`config.mk`:
```
export PLATFORM = ihp-sg13g2
export DESIGN_NAME = sum4_seq_ctrl
export DESIGN_NICKNAME = d
export VERILOG_FILES = /design/src/rtl/sum4_seq_ctrl_pkg.sv /design/src/rtl/sum4.sv /design/src/rtl/sum4_seq_ctrl.sv
export VERILOG_INCLUDE_DIRS = /design/src /design/src/rtl
export SDC_FILE = /design/constraint.sdc
export NUM_CORES = 1
export LEC_CHECK = 0
export ABC_AREA = 1
export BUFFER_PORTS_ARGS = -buffer_cell sg13g2_buf_2
export CORE_MARGIN = 25
export CORE_UTILIZATION = 55
export CTS_BUF_LIST = sg13g2_buf_4 sg13g2_buf_8
export CTS_CLUSTER_SIZE = 8
export DETAILED_ROUTE_END_ITERATION = 7
export GPL_TIMING_DRIVEN = 0
export HOLD_SLACK_MARGIN = 0.06
export PLACE_DENSITY = 0.81
export SKIP_CTS_REPAIR_TIMING = 1
export SLEW_MARGIN = 20
export SYNTH_ARGS = -nofsm -noshare
export SYNTH_HDL_FRONTEND = slang
export SYNTH_SLANG_ARGS = --single-unit
```
`constraint.sdc`:
```
create_clock -name clk -period 1.1 [get_ports clk]
set_input_delay 0.165 -clock clk [delete_from_list [all_inputs] [get_ports clk]]
set_output_delay 0.165 -clock clk [all_outputs]
set_load 0.01 [all_outputs]
```
`src/rtl/sum4_seq_defs.vh`:
```
// Shared constants for the sum4 sequencer.
// Included inside the body of sum4_seq_ctrl so the localparams are scoped
// to that module.
//   ST_IDLE / ST_RUN / ST_DONE : 2-bit FSM state encodings
//   NIBBLE_W                   : width of one adder slice
localparam logic [1:0] ST_IDLE  = 2'd0;
localparam logic [1:0] ST_RUN   = 2'd1;
localparam logic [1:0] ST_DONE  = 2'd2;
localparam int         NIBBLE_W = 4;

```
`src/rtl/sum4_seq_ctrl_pkg.sv`:
```
// Package for the sum4 sequencer: state type and a small datapath helper.
package sum4_seq_ctrl_pkg;

    typedef logic [1:0] state_t;

    // Conditionally invert one nibble (B operand for subtraction).
    function automatic logic [3:0] cond_invert(input logic [3:0] nib, input logic inv);
        logic [3:0] res;
        if (inv) begin
            res = ~nib;
        end else begin
            res = nib;
        end
        return res;
    endfunction

endpackage

```
`src/rtl/sum4.sv`:
```
// sum4: 4-bit full adder slice.
// Ports:
//   sum   - 4-bit sum of a + b + c_in
//   carry - carry out of bit 3
//   a, b  - 4-bit addends
//   c_in  - carry in
module sum4 (
    output logic [3:0] sum,
    output logic       carry,
    input  logic [3:0] a,
    input  logic [3:0] b,
    input  logic       c_in
);

    logic [4:0] total_s;

    // Plain 5-bit add; the top bit is the slice carry.
    always_comb begin
        total_s = {1'b0, a} + {1'b0, b} + {4'b0000, c_in};
    end

    assign sum   = total_s[3:0];
    assign carry = total_s[4];

endmodule

```
`src/rtl/sum4_seq_ctrl.sv`:
```
// sum4_seq_ctrl: multi-precision adder sequencer.
// Adds two WIDTH-bit operands (WIDTH = 4*NIBBLES) by running one sum4 slice
// per clock, LSB nibble first, holding the carry in a register between
// nibbles. sum/cout only change on entry to DONE, so the consumer never
// sees a partial result.
//
// Optional feature macro: SUM4_SEQ_SUB_EN adds input 'sub'; when captured
// high, B is inverted and nibble-0 carry-in forced to 1 (a - b, cout=1 means
// no borrow).
//
// Ports:
//   clk   - rising-edge clock
//   reset - synchronous, active-high
//   start - request, honoured only in IDLE or DONE
//   a, b  - operands, captured on accepted start
//   cin   - carry into nibble 0, captured on accepted start
//   sub   - (SUM4_SEQ_SUB_EN only) subtract select, captured on accepted start
//   sum   - WIDTH-bit result, valid from done until the next accepted start
//   cout  - carry out of the top nibble, same validity as sum
//   busy  - high while the sequencer is in RUN
//   done  - one-cycle pulse when sum/cout become valid
module sum4_seq_ctrl
    import sum4_seq_ctrl_pkg::*;
#(
    parameter  int NIBBLES = 4,
    localparam int WIDTH   = 4 * NIBBLES
) (
    input  logic             clk,
    input  logic             reset,
    input  logic             start,
    input  logic [WIDTH-1:0] a,
    input  logic [WIDTH-1:0] b,
    input  logic             cin,
`ifdef SUM4_SEQ_SUB_EN
    input  logic             sub,
`endif
    output logic [WIDTH-1:0] sum,
    output logic             cout,
    output logic             busy,
    output logic             done
);

    `include "sum4_seq_defs.vh"

    localparam int               IDX_W    = (NIBBLES > 1) ? $clog2(NIBBLES) : 1;
    localparam logic [IDX_W-1:0] IDX_LAST = IDX_W'(NIBBLES - 1);

    state_t             state_r;
    state_t             state_nx_s;
    logic [WIDTH-1:0]   a_sh_r;
    logic [WIDTH-1:0]   b_sh_r;
    logic [WIDTH-1:0]   res_sh_r;
    logic [WIDTH-1:0]   res_nx_s;
    logic               carry_r;
    logic [IDX_W-1:0]   idx_r;
    logic [WIDTH-1:0]   sum_r;
    logic               cout_r;
    logic               busy_r;
    logic               done_r;
    logic               accept_s;
    logic               last_s;
    logic               sub_s;
    logic [3:0]         b_nib_s;
    logic [3:0]         nib_sum_s;
    logic               nib_carry_s;

`ifdef SUM4_SEQ_SUB_EN
    logic               sub_r;
    assign sub_s = sub_r;
`else
    assign sub_s = 1'b0;
`endif

    assign b_nib_s = cond_invert(b_sh_r[NIBBLE_W-1:0], sub_s);

    sum4 u_sum4 (
        .sum   (nib_sum_s),
        .carry (nib_carry_s),
        .a     (a_sh_r[NIBBLE_W-1:0]),
        .b     (b_nib_s),
        .c_in  (carry_r)
    );

    // Result fills from the top so after NIBBLES shifts nibble 0 sits at the bottom.
    always_comb begin
        res_nx_s = (res_sh_r >> NIBBLE_W) | (WIDTH'(nib_sum_s) << (WIDTH - NIBBLE_W));
    end

    // Handshake decode and next-state selection.
    always_comb begin
        accept_s   = 1'b0;
        last_s     = 1'b0;
        state_nx_s = state_r;
        case (state_r)
            ST_IDLE: begin
                if (start) begin
                    accept_s   = 1'b1;
                    state_nx_s = ST_RUN;
                end else begin
                    state_nx_s = ST_IDLE;
                end
            end
            ST_RUN: begin
                if (idx_r == IDX_LAST) begin
                    last_s     = 1'b1;
                    state_nx_s = ST_DONE;
                end else begin
                    state_nx_s = ST_RUN;
                end
            end
            ST_DONE: begin
                if (start) begin
                    accept_s   = 1'b1;
                    state_nx_s = ST_RUN;
                end else begin
                    state_nx_s = ST_IDLE;
                end
            end
            default: begin
                state_nx_s = ST_IDLE;
            end
        endcase
    end

    // State, shift registers, carry/index and registered outputs.
    always_ff @(posedge clk) begin
        if (reset) begin
            state_r  <= ST_IDLE;
            a_sh_r   <= {WIDTH{1'b0}};
            b_sh_r   <= {WIDTH{1'b0}};
            res_sh_r <= {WIDTH{1'b0}};
            carry_r  <= 1'b0;
            idx_r    <= {IDX_W{1'b0}};
            sum_r    <= {WIDTH{1'b0}};
            cout_r   <= 1'b0;
            busy_r   <= 1'b0;
            done_r   <= 1'b0;
`ifdef SUM4_SEQ_SUB_EN
            sub_r    <= 1'b0;
`endif
        end else begin
            state_r <= state_nx_s;
            busy_r  <= (state_nx_s == ST_RUN);
            done_r  <= (state_nx_s == ST_DONE);
            if (accept_s) begin
                a_sh_r <= a;
                b_sh_r <= b;
                idx_r  <= {IDX_W{1'b0}};
`ifdef SUM4_SEQ_SUB_EN
                sub_r   <= sub;
                carry_r <= sub ? 1'b1 : cin;
`else
                carry_r <= cin;
`endif
            end else if (state_r == ST_RUN) begin
                a_sh_r   <= a_sh_r >> NIBBLE_W;
                b_sh_r   <= b_sh_r >> NIBBLE_W;
                res_sh_r <= res_nx_s;
                carry_r  <= nib_carry_s;
                idx_r    <= idx_r + IDX_W'(1);
                // Publish only once the final nibble is in.
                if (last_s) begin
                    sum_r  <= res_nx_s;
                    cout_r <= nib_carry_s;
                end
            end
        end
    end

    assign sum  = sum_r;
    assign cout = cout_r;
    assign busy = busy_r;
    assign done = done_r;

endmodule
```
==> flow_summary.json, run 1 <==
{
  "status": "complete, but fails checks",
  "drv_fanout": 1,
  "antenna_found_initial": 0,
  "tightest_slew_ps": 192,
  "cp-start-kind": "flop",
  "slowest_stage": "dfrbpq_2",
  "placed_area_sq_um": 6440,
  "tns_ps": 0,
  "max_stage_delay_ps": 200,
  "synth_seq_cells": 66,
  "synth-seq-area-share": 0.605,
  "end_kind": "flop",
  "gp_congestion": 0.501,
  "synth_area_per_cell_sq_um": 18.1,
  "final_max_slew_viol_count": 0,
  "ys_top_cells_by_area": "dfrbpq_1, a221oi_1, nor2_1",
  "crit_type": "flop to flop",
  "num_io_pins": 55,
  "vias": 2637,
  "setup_viol": 0,
  "dieArea_sq_um": 22100,
  "worst_clock_skew_ps": 5.72,
  "worstPathRequired_ps": 1310,
  "hold_class": "input port to flop",
  "hold_end": "b_sh_r[11]$_SDFFE_PP0P_",
  "fmax_mhz": 910,
  "drt_pre_antenna_iters": 4,
  "clock_latency_ps": 330,
  "tritoncts_num_sinks": 66,
  "drtIter0Drc": 199,
  "stdcell_area_sq_um": 7330,
  "slew_headroom": 0.923,
  "core-area_sq_um": 9250,
  "synth.top_cell.area_share": 0.605,
  "reg2reg_to": "a_sh_r[9]$_SDFFE_PP0P_",
  "cp.arrival_ps": 1310,
  "grt_pass1_vias": 2609,
  "yosys_warnings": 1,
  "grt_usage": 0.0733,
  "reg2reg_depth": 10,
  "rsz0062_at_grt": "yes",
  "synth_cells": 295,
  "place_ws_ps": -260,
  "timing.final.crit_share": 0.999,
  "drtAntennaViolNets": 0,
  "initial_core_util": 0.578,
  "synth_area_sq_um": 5350,
  "power.density_nw_per_um2": 782,
  "nWellTaps": 0,
  "io_buffers": 53,
  "path_clk_slew_ps": 40,
  "regToRegStartpoint": "state_r[0]$_SDFF_PP0_",
  "layout-drive-gt1-share": 0.198,
  "finalWorstSetupSlack_ps": 0.706,
  "cts_root_buffer": "buf_4",
  "crit_chain": "inv_4, nor2_2, buf_8, buf_16, nor2_2, buf_2, buf_8, buf_1, a221oi_1, nor2_1",
  "wl_per_cell_um": 22.9,
  "ys.flop_type": "dfrbpq_1",
  "cp_max_fo": 8,
  "grt_pass1_wl_mm": 17.6,
  "rows": 25,
  "finalCriticalPeriod_ps": 1100,
  "hold_path_startpoint": "b[11]",
  "dieWidth_um": 149,
  "dp_hpwl_mm": 8.48,
  "synth_largest_area_cell": "dfrbpq_1",
  "ff2ff_setup_slack_ps": 0.7,
  "grt_overflow": 0,
  "cts_buffers": 17,
  "area_growth_pct": 37.0,
  "maxCapViolations": 0,
  "finalHoldViolations": 0,
  "fillers": 396,
  "ir_drop_mv": 7.57,
  "cellLeakagePower_nw": 166,
  "routed_wl_mm": 11.3,
  "routed_via_density": 5.33,
  "final_nets": 519,
  "h-tree-depth": 4,
  "grt_max_degree": 17,
  "drc": 0,
  "synthDistinctLibCells": 21,
  "tritoncts": "built",
  "clockBufferDepth": 2,
  "diodes": 0,
  "violations": "fanout limit",
  "die_h_um": 149,
  "hold_depth": 4
}
==> routing by layer <==
metal	wire length (um)	vias up	GRT usage
Metal5	0	-	0
Metal4	471	0	0.00168
Metal3	4670	86	0.106
Metal2	6210	1154	0.196
Metal1	-	1397	-
==> cell type report <==
class                           count  area [sq um]  share of cell area
Sequential cell                    66          3240               0.442
Multi-Input combinational cell    189          1800               0.246
Timing Repair Buffer              104          1030               0.140
Tie cell                           66           479              0.0654
Clock buffer                       17           392              0.0535
Buffer                             20           205              0.0280
Inverter                           19           112              0.0154
Clock inverter                     14          76.2              0.0104
==> registers in the layout, summed over array words and instances (netlist names) <==
| name | flops |
|---|---|
| b_sh_r | 16 |
| idx_r | 2 |
| res_sh_r | 12 |
| state_r | 2 |
| sum | 16 |
| cout | 1 |
| carry_r | 1 |
| a_sh_r | 16 |
==> cell usage after synthesis, types with 5 or more instances <==
cell and number:
dfrbpq_1 66, nor2_1 44, xor2_1 5, nor2b_1 26
a22oi_1 9, o21ai_1 18, a21oi_1 24, buf_2 6
buf_1 11, a221oi_1 27, inv_1 16, nand2_1 25
==> how the worst max path moves through the flow <==
stage	slack [ps]	endpoint	startpoint
floorplan	210	sum[12]$_SDFFE_PP0P_	state_r[0]$_SDFF_PP0_
global placement	60	sum[4]$_SDFFE_PP0P_	state_r[0]$_SDFF_PP0_
detailed placement	-260	a_sh_r[4]$_SDFFE_PP0P_	state_r[0]$_SDFF_PP0_
CTS	-260	a_sh_r[4]$_SDFFE_PP0P_	state_r[0]$_SDFF_PP0_
global route	-60	sum[8]$_SDFFE_PP0P_	state_r[0]$_SDFF_PP0_
finish	0.7	a_sh_r[9]$_SDFFE_PP0P_	state_r[0]$_SDFF_PP0_
==> report_power, final <==
group	internal [mW]	switching (mW)	total, mW
combinational	0.212	0.244	0.456
clock	1.13	0.702	1.84
sequential	3.39	0.0462	3.44
==> critical path, delay by kind of cell (launching register included) <==
kind                   cells  cell delay (ps)
AOI/OAI and AO/OA          1              140
and+or+nand+nor            3              180
buffers and inverters      6              450
DFF                        1              200
==> cells by family after synthesis <==
| logic type | after synthesis | share of synthesized area |
|---|---|---|
| AOI/OAI and AO/OA | 78 | 0.163 |
| xor gates and xnor gates | 7 | 0.0190 |
| buffers and inverters | 39 | 0.0570 |
| DFF | 66 | 0.605 |
| other | 1 | 0.00136 |
| and+or+nand+nor | 104 | 0.155 |
==> placed cells by master, fill, tap and decap left out <==
cell type,count
tiehi,66
dfrbpq_1,65
buf_2,64
nor2_1,44
buf_1,42
inv_1,30
a221oi_1,27
nor2b_1,26
nand2_1,25
a21oi_1,24
buf_8,20
o21ai_1,18
a22oi_1,9
dlygate4sd3_1,9
xor2_1,5
buf_4,5
nor2_2,3
nor3_1,3
inv_2,2
nor4_1,2
xnor2_1,2
inv_4,1
nand2_2,1
buf_16,1
dfrbpq_2,1
==> through the flow <==
stage                util  hold WS [ps]  power, mW  instances
finish              0.792          80.2       5.73        495
floorplan               -           266       3.70        360
global placement    0.681           275       3.80        413
CTS                 0.746          13.7       5.68        463
detailed placement  0.696           280       3.84        432
global route        0.792          67.7       5.94        495
No activity file was read; power rests on OpenSTA's default activity.
==> inputs of run 2 (changes only) <==
--- a/config.mk
+++ b/config.mk
@@ -15,9 +15,10 @@
 export DETAILED_ROUTE_END_ITERATION = 7
 export GPL_TIMING_DRIVEN = 0
 export HOLD_SLACK_MARGIN = 0.06
-export PLACE_DENSITY = 0.81
+export PLACE_DENSITY = 0.8
 export SKIP_CTS_REPAIR_TIMING = 1
 export SLEW_MARGIN = 20
 export SYNTH_ARGS = -nofsm -noshare
 export SYNTH_HDL_FRONTEND = slang
+export SYNTH_HIERARCHICAL = 1
 export SYNTH_SLANG_ARGS = --single-unit
==> flow_summary.json, run 2 <==
{
  "synth-seq-area-share": 0.543,
  "synth_cells": 382,
  "maxCapViolations": 0,
  "grtUsagemetal2": 0.201,
  "final_max_slew_viol_count": 0,
  "tightest_slew_ps": 257,
  "drc": 0,
  "drtAntennaViolNets": 0,
  "diodes": 0,
  "ys.flop_type": "dfrbpq_1",
  "cts_root_buffer": "buf_4",
  "synth.top_cell.area_share": 0.543,
  "final_util": 0.756,
  "dieArea_sq_um": 23700,
  "violations": "fanout limit",
  "grt_pass1_wl_mm": 18.6,
  "antenna_found_initial": 0,
  "rsz0062_at_grt": "yes",
  "yosysMostFrequentCell": "nand2_1",
  "routed_via_density": 5.10,
  "timing.final.crit_share": 0.966,
  "grt_usage": 0.0709,
  "power.density_nw_per_um2": 734,
  "path_clk_slew_ps": 30,
  "dp_hpwl_mm": 9.51,
  "grt_max_degree": 17,
  "gp_congestion": 0.504,
  "fmax_mhz": 941,
  "die_h_um": 154,
  "synth_commonest_cells": "nand2_1, dfrbpq_1, nor2_1",
  "synthDistinctLibCells": 21,
  "cp-start-kind": "flop",
  "synth_largest_area_cell": "dfrbpq_1",
  "placed_cells": 522,
  "finalHoldViolations": 0,
  "multi_input_area_sq_um": 2350,
  "io_buffers": 53,
  "use_metal3": 0.0938,
  "status": "complete, but fails checks",
  "final_cells": 574,
  "stdcell_area_sq_um": 7960,
  "core-area_sq_um": 10500,
  "grt_overflow": 0,
  "synth_seq_cells": 66,
  "rows": 27,
  "mostFrequentLayoutCells": "buf_2, nand2_1, tiehi",
  "tritoncts_num_sinks": 66,
  "cts_buffers": 17,
  "crit_type": "flop to flop",
  "ir_drop_mv": 5.95,
  "drv_fanout": 1,
  "slew_headroom": 0.898,
  "end_kind": "flop",
  "fillers": 495,
  "ys_top_cells_by_area": "dfrbpq_1, nand2_1, a21oi_1",
  "area_growth_pct": 33.9,
  "tritoncts": "built",
  "dieWidth_um": 154,
  "yosys_warnings": 4,
  "drt_pre_antenna_iters": 4,
  "synth_area_per_cell_sq_um": 15.6,
  "regArea_sq_um": 3240,
  "final_nets": 598,
  "synth_area_sq_um": 5950,
  "vias": 2927,
  "drtIter0Drc": 183,
  "hold_class": "input port to flop",
  "h-tree-depth": 4,
  "placed_area_sq_um": 7060,
  "nWellTaps": 0,
  "wl_per_cell_um": 21.3,
  "routed_wl_mm": 12.2,
  "clock_latency_ps": 330,
  "cp.arrival_ps": 1270,
  "num_io_pins": 55,
  "finalCriticalPeriod_ps": 1060,
  "setup_viol": 0,
  "initial_core_util": 0.565,
  "worstPathRequired_ps": 1300,
  "grt.metal4_usage": 0.00231,
  "layout_commonest_cell": "buf_2",
  "grt_pass1_vias": 2866,
  "cellLeakagePower_nw": 209,
  "worst_clock_skew_ps": 3.82,
  "clockBufferDepth": 2,
  "cp_max_fo": 3,
  "layout-drive-gt1-share": 0.251,
  "busiest_layer": "Metal2",
  "report.power.total_mw": 5.85
}
-- run 2: cell count changes after synthesis, sizes merged --
cell | previous run | this run
nand2 | 26 | 80
a221oi | 27 | 0
nor2b | 26 | 7
a21oi | 24 | 41
nand3 | 0 | 16
nor3 | 3 | 19
nand2b | 0 | 11
o21ai | 18 | 29
a22oi | 9 | 0
inv | 19 | 28
nor2 | 47 | 55
buf | 20 | 23
nor4 | 2 | 0
xnor2 | 2 | 1
-- run 2: final cells by class --
cell class / instances / area share
Buffer: 23 / 0.0298
Clock buffer: 17 / 0.0492
Clock inverter: 14 / 0.00957
Inverter: 28 / 0.0214
Multi-Input combinational cell: 264 / 0.295
Sequential cell: 66 / 0.407
Tie cell: 66 / 0.0602
Timing Repair Buffer: 96 / 0.128
-- run 2: worst max-delay path, stage by stage, from the launching register on --
cell,delay [ps]
dfrbpq_2,200
nor2_2,50
o21ai_1,130
nand2_1,100
nand2_2,50
nand2_2,60
nand2_2,50
nand2_2,50
nand2_2,50
nand2_2,50
o21ai_1,50
nor2_1,50
nor2_1,60
-- run 2: cell families (layout without fill, tap and decap cells) --
family          count (synthesis)  count (layout)  share of synthesized area
other cells                     1              66                    0.00122
xor+xnor                        6               6                     0.0146
simple gates                  188             188                      0.266
compound gates                 70              70                      0.107
buf+inv                        51             178                     0.0677
flops                          66              66                      0.543
-- run 2: metal layers --
metal	vias up	wire [um]
Metal1	1582	-
Metal2	1288	7210
Metal3	57	4620
Metal4	0	399
Metal5	-	0
-- run 2: power breakdown --
part / total, mW / internal, mW / switching [mW]
sequential: 3.47 / 3.42 / 0.0571
clock: 1.84 / 1.13 / 0.707
combinational: 0.535 / 0.232 / 0.302
total: 5.85 / 4.78 / 1.07
-- run 2: final timing paths --
check | startpoint | to | slack, ps | cells past startpoint
setup / recovery | a_sh_r[0]$_SDFFE_PP0P_ | carry_r$_SDFFE_PP0P_ | 40 | 12
hold / removal | b[1] | b_sh_r[1]$_SDFFE_PP0P_ | 70 | 3
hold reg to reg | sum[6]$_SDFFE_PP0P_ | sum[6]$_SDFFE_PP0P_ | 290 | 2
setup reg to reg | a_sh_r[0]$_SDFFE_PP0P_ | carry_r$_SDFFE_PP0P_ | 40 | 12
-- run 2: through the flow --
| step | TNS (ps) | hold slack (ps) | setup slack, ps |
|---|---|---|---|
| 2_1_floorplan | 0 | 264 | 168 |
| 3_3_place_gp | 0 | 273 | 67.3 |
| 3_5_place_dp | -4980 | 283 | -258 |
| 4_1_cts | -5250 | 0.393 | -270 |
| 5_1_grt | -74.7 | 70.2 | -56.3 |
| 6_report | 0 | 72.5 | 36.9 |
==> inputs of run 3 (changes only) <==
--- a/config.mk
+++ b/config.mk
@@ -9,13 +9,13 @@
 export ABC_AREA = 1
 export BUFFER_PORTS_ARGS = -buffer_cell sg13g2_buf_2
 export CORE_MARGIN = 25
-export CORE_UTILIZATION = 55
+export CORE_UTILIZATION = 35
 export CTS_BUF_LIST = sg13g2_buf_4 sg13g2_buf_8
 export CTS_CLUSTER_SIZE = 8
 export DETAILED_ROUTE_END_ITERATION = 7
 export GPL_TIMING_DRIVEN = 0
 export HOLD_SLACK_MARGIN = 0.06
-export PLACE_DENSITY = 0.8
+export RECOVER_POWER = 100
 export SKIP_CTS_REPAIR_TIMING = 1
 export SLEW_MARGIN = 20
 export SYNTH_ARGS = -nofsm -noshare
==> flow_summary.json, run 3 (same netlist as run 2, synthesis figures left out) <==
{
  "power.density_nw_per_um2": 737,
  "diodes": 0,
  "grt_pass1_vias": 2881,
  "clockBufferDepth": 2,
  "drt_pre_antenna_iters": 4,
  "placed_cells": 522,
  "fmax_mhz": 957,
  "hold_end": "b_sh_r[6]$_SDFFE_PP0P_",
  "cts_root_buffer": "buf_4",
  "cp.arrival_ps": 1260,
  "cts_buffers": 17,
  "dp_hpwl_mm": 9.91,
  "report.power.total_mw": 5.85,
  "path_common_cell": "buf_8",
  "path_clk_slew_ps": 30,
  "mostFrequentLayoutCells": "nand2_1, tiehi, dfrbpq_1",
  "crit_type": "flop to flop",
  "cp_max_fo": 8,
  "slowest_stage": "dfrbpq_2",
  "area_growth_pct": 33.5,
  "tritoncts_num_sinks": 66,
  "antenna_found_initial": 0,
  "hold_path_startpoint": "b[6]",
  "placed_area_sq_um": 7060,
  "h-tree-depth": 4,
  "cp-start-kind": "flop",
  "timing.hold.ws_ps": 65.4,
  "num_io_pins": 55,
  "wl_metal4_um": 445,
  "grt_overflow": 0,
  "nWellTaps": 0,
  "rows": 34,
  "drv_fanout": 1,
  "vias": 2837,
  "tightest_slew_ps": 223,
  "grt_usage": 0.0532,
  "startpoint": "state_r[0]$_SDFF_PP0_",
  "drtIter0Drc": 138,
  "worstPathRequired_ps": 1310,
  "end_kind": "flop",
  "die_h_um": 180,
  "reg2reg_to": "sum[13]$_SDFFE_PP0P_",
  "status": "complete, but fails checks",
  "cellLeakagePower_nw": 580,
  "grt_pass1_wl_mm": 19.4,
  "layout-drive-gt1-share": 0.201,
  "finalCriticalPeriod_ps": 1050,
  "hold_depth": 3,
  "final_max_slew_viol_count": 0,
  "dieArea_sq_um": 32500,
  "ff2ff_setup_slack_ps": 50,
  "hold_class": "input port to flop",
  "setup_viol": 0,
  "stdcell_area_sq_um": 7940,
  "final_cells": 578,
  "crit_chain": "nand2_2, nor2_2, buf_8, inv_4, buf_8, buf_2, nor2_1, nor3_2",
  "routed_wl_mm": 12.5,
  "io_buffers": 53,
  "final_nets": 602,
  "tritoncts": "built",
  "worst_clock_skew_ps": 5.29,
  "rsz0062_at_grt": "yes",
  "drc": 0,
  "clock_latency_ps": 330,
  "slew_headroom": 0.911,
  "routed_via_density": 4.91,
  "wl_per_cell_um": 21.7,
  "violations": "fanout limit",
  "maxCapViolations": 0,
  "grt_max_degree": 17,
  "layout_commonest_cell": "nand2_1",
  "dieWidth_um": 180,
  "ir_drop_mv": 13.8,
  "reg2reg_depth": 8,
  "dr_wl_metal3_mm": 5.25,
  "max_stage_delay_ps": 230,
  "wl_metal2_mm": 6.82,
  "gp_congestion": 0.489,
  "timing.final.crit_share": 0.950,
  "drtAntennaViolNets": 0,
  "core-area_sq_um": 16700,
  "finalHoldViolations": 0,
  "regToRegStartpoint": "state_r[0]$_SDFF_PP0_",
  "initial_core_util": 0.357
}
## run 3: stage by stage
step	util	setup WS [ps]	setup TNS [ps]
floorplan	-	168	0
global route	0.477	-13.8	-32.5
CTS	0.452	-304	-7140
detailed placement	0.424	-295	-6660
global placement	0.414	41.5	0
finish	0.477	54.9	0
## run 3: worst max path at each step
stage | to | slack, ps
after CTS | idx_r[1]$_SDFFE_PP0P_ | -300
after floorplan | carry_r$_SDFFE_PP0P_ | 170
final | sum[13]$_SDFFE_PP0P_ | 50
after global placement | carry_r$_SDFFE_PP0P_ | 40
after global routing | b_sh_r[6]$_SDFFE_PP0P_ | -10
after detailed placement | idx_r[1]$_SDFFE_PP0P_ | -300
## run 3: cell type report
cell class              count  area [sq um]
plain buffers              23           238
clock buffers              17           392
clock inverters            14          76.2
fillers                  1031          8710
inverters                  28           171
multi-input cells         264          2320
flip-flops and latches     66          3240
tie cells                  66           479
repair buffers            100          1030
## run 3: worst max-delay path, delay by kind of cell (launching register included)
kind	cells	cell delay, ps
flops	1	230
simple gates	4	330
buf+inv	4	360
## run 3: report_power, final
part           switching (mW)  internal [mW]  total, mW
registers              0.0561           3.42       3.47
logic                   0.298          0.237      0.535
clock network           0.714           1.13       1.85
total                    1.07           4.79       5.85
## run 3: routing by layer
metal,share of wire,global-route usage,vias up
Metal1,-,-,1592
Metal2,0.54,0.138,1190
Metal3,0.42,0.0809,55
Metal4,0.036,0,0
Metal5,0,0,-
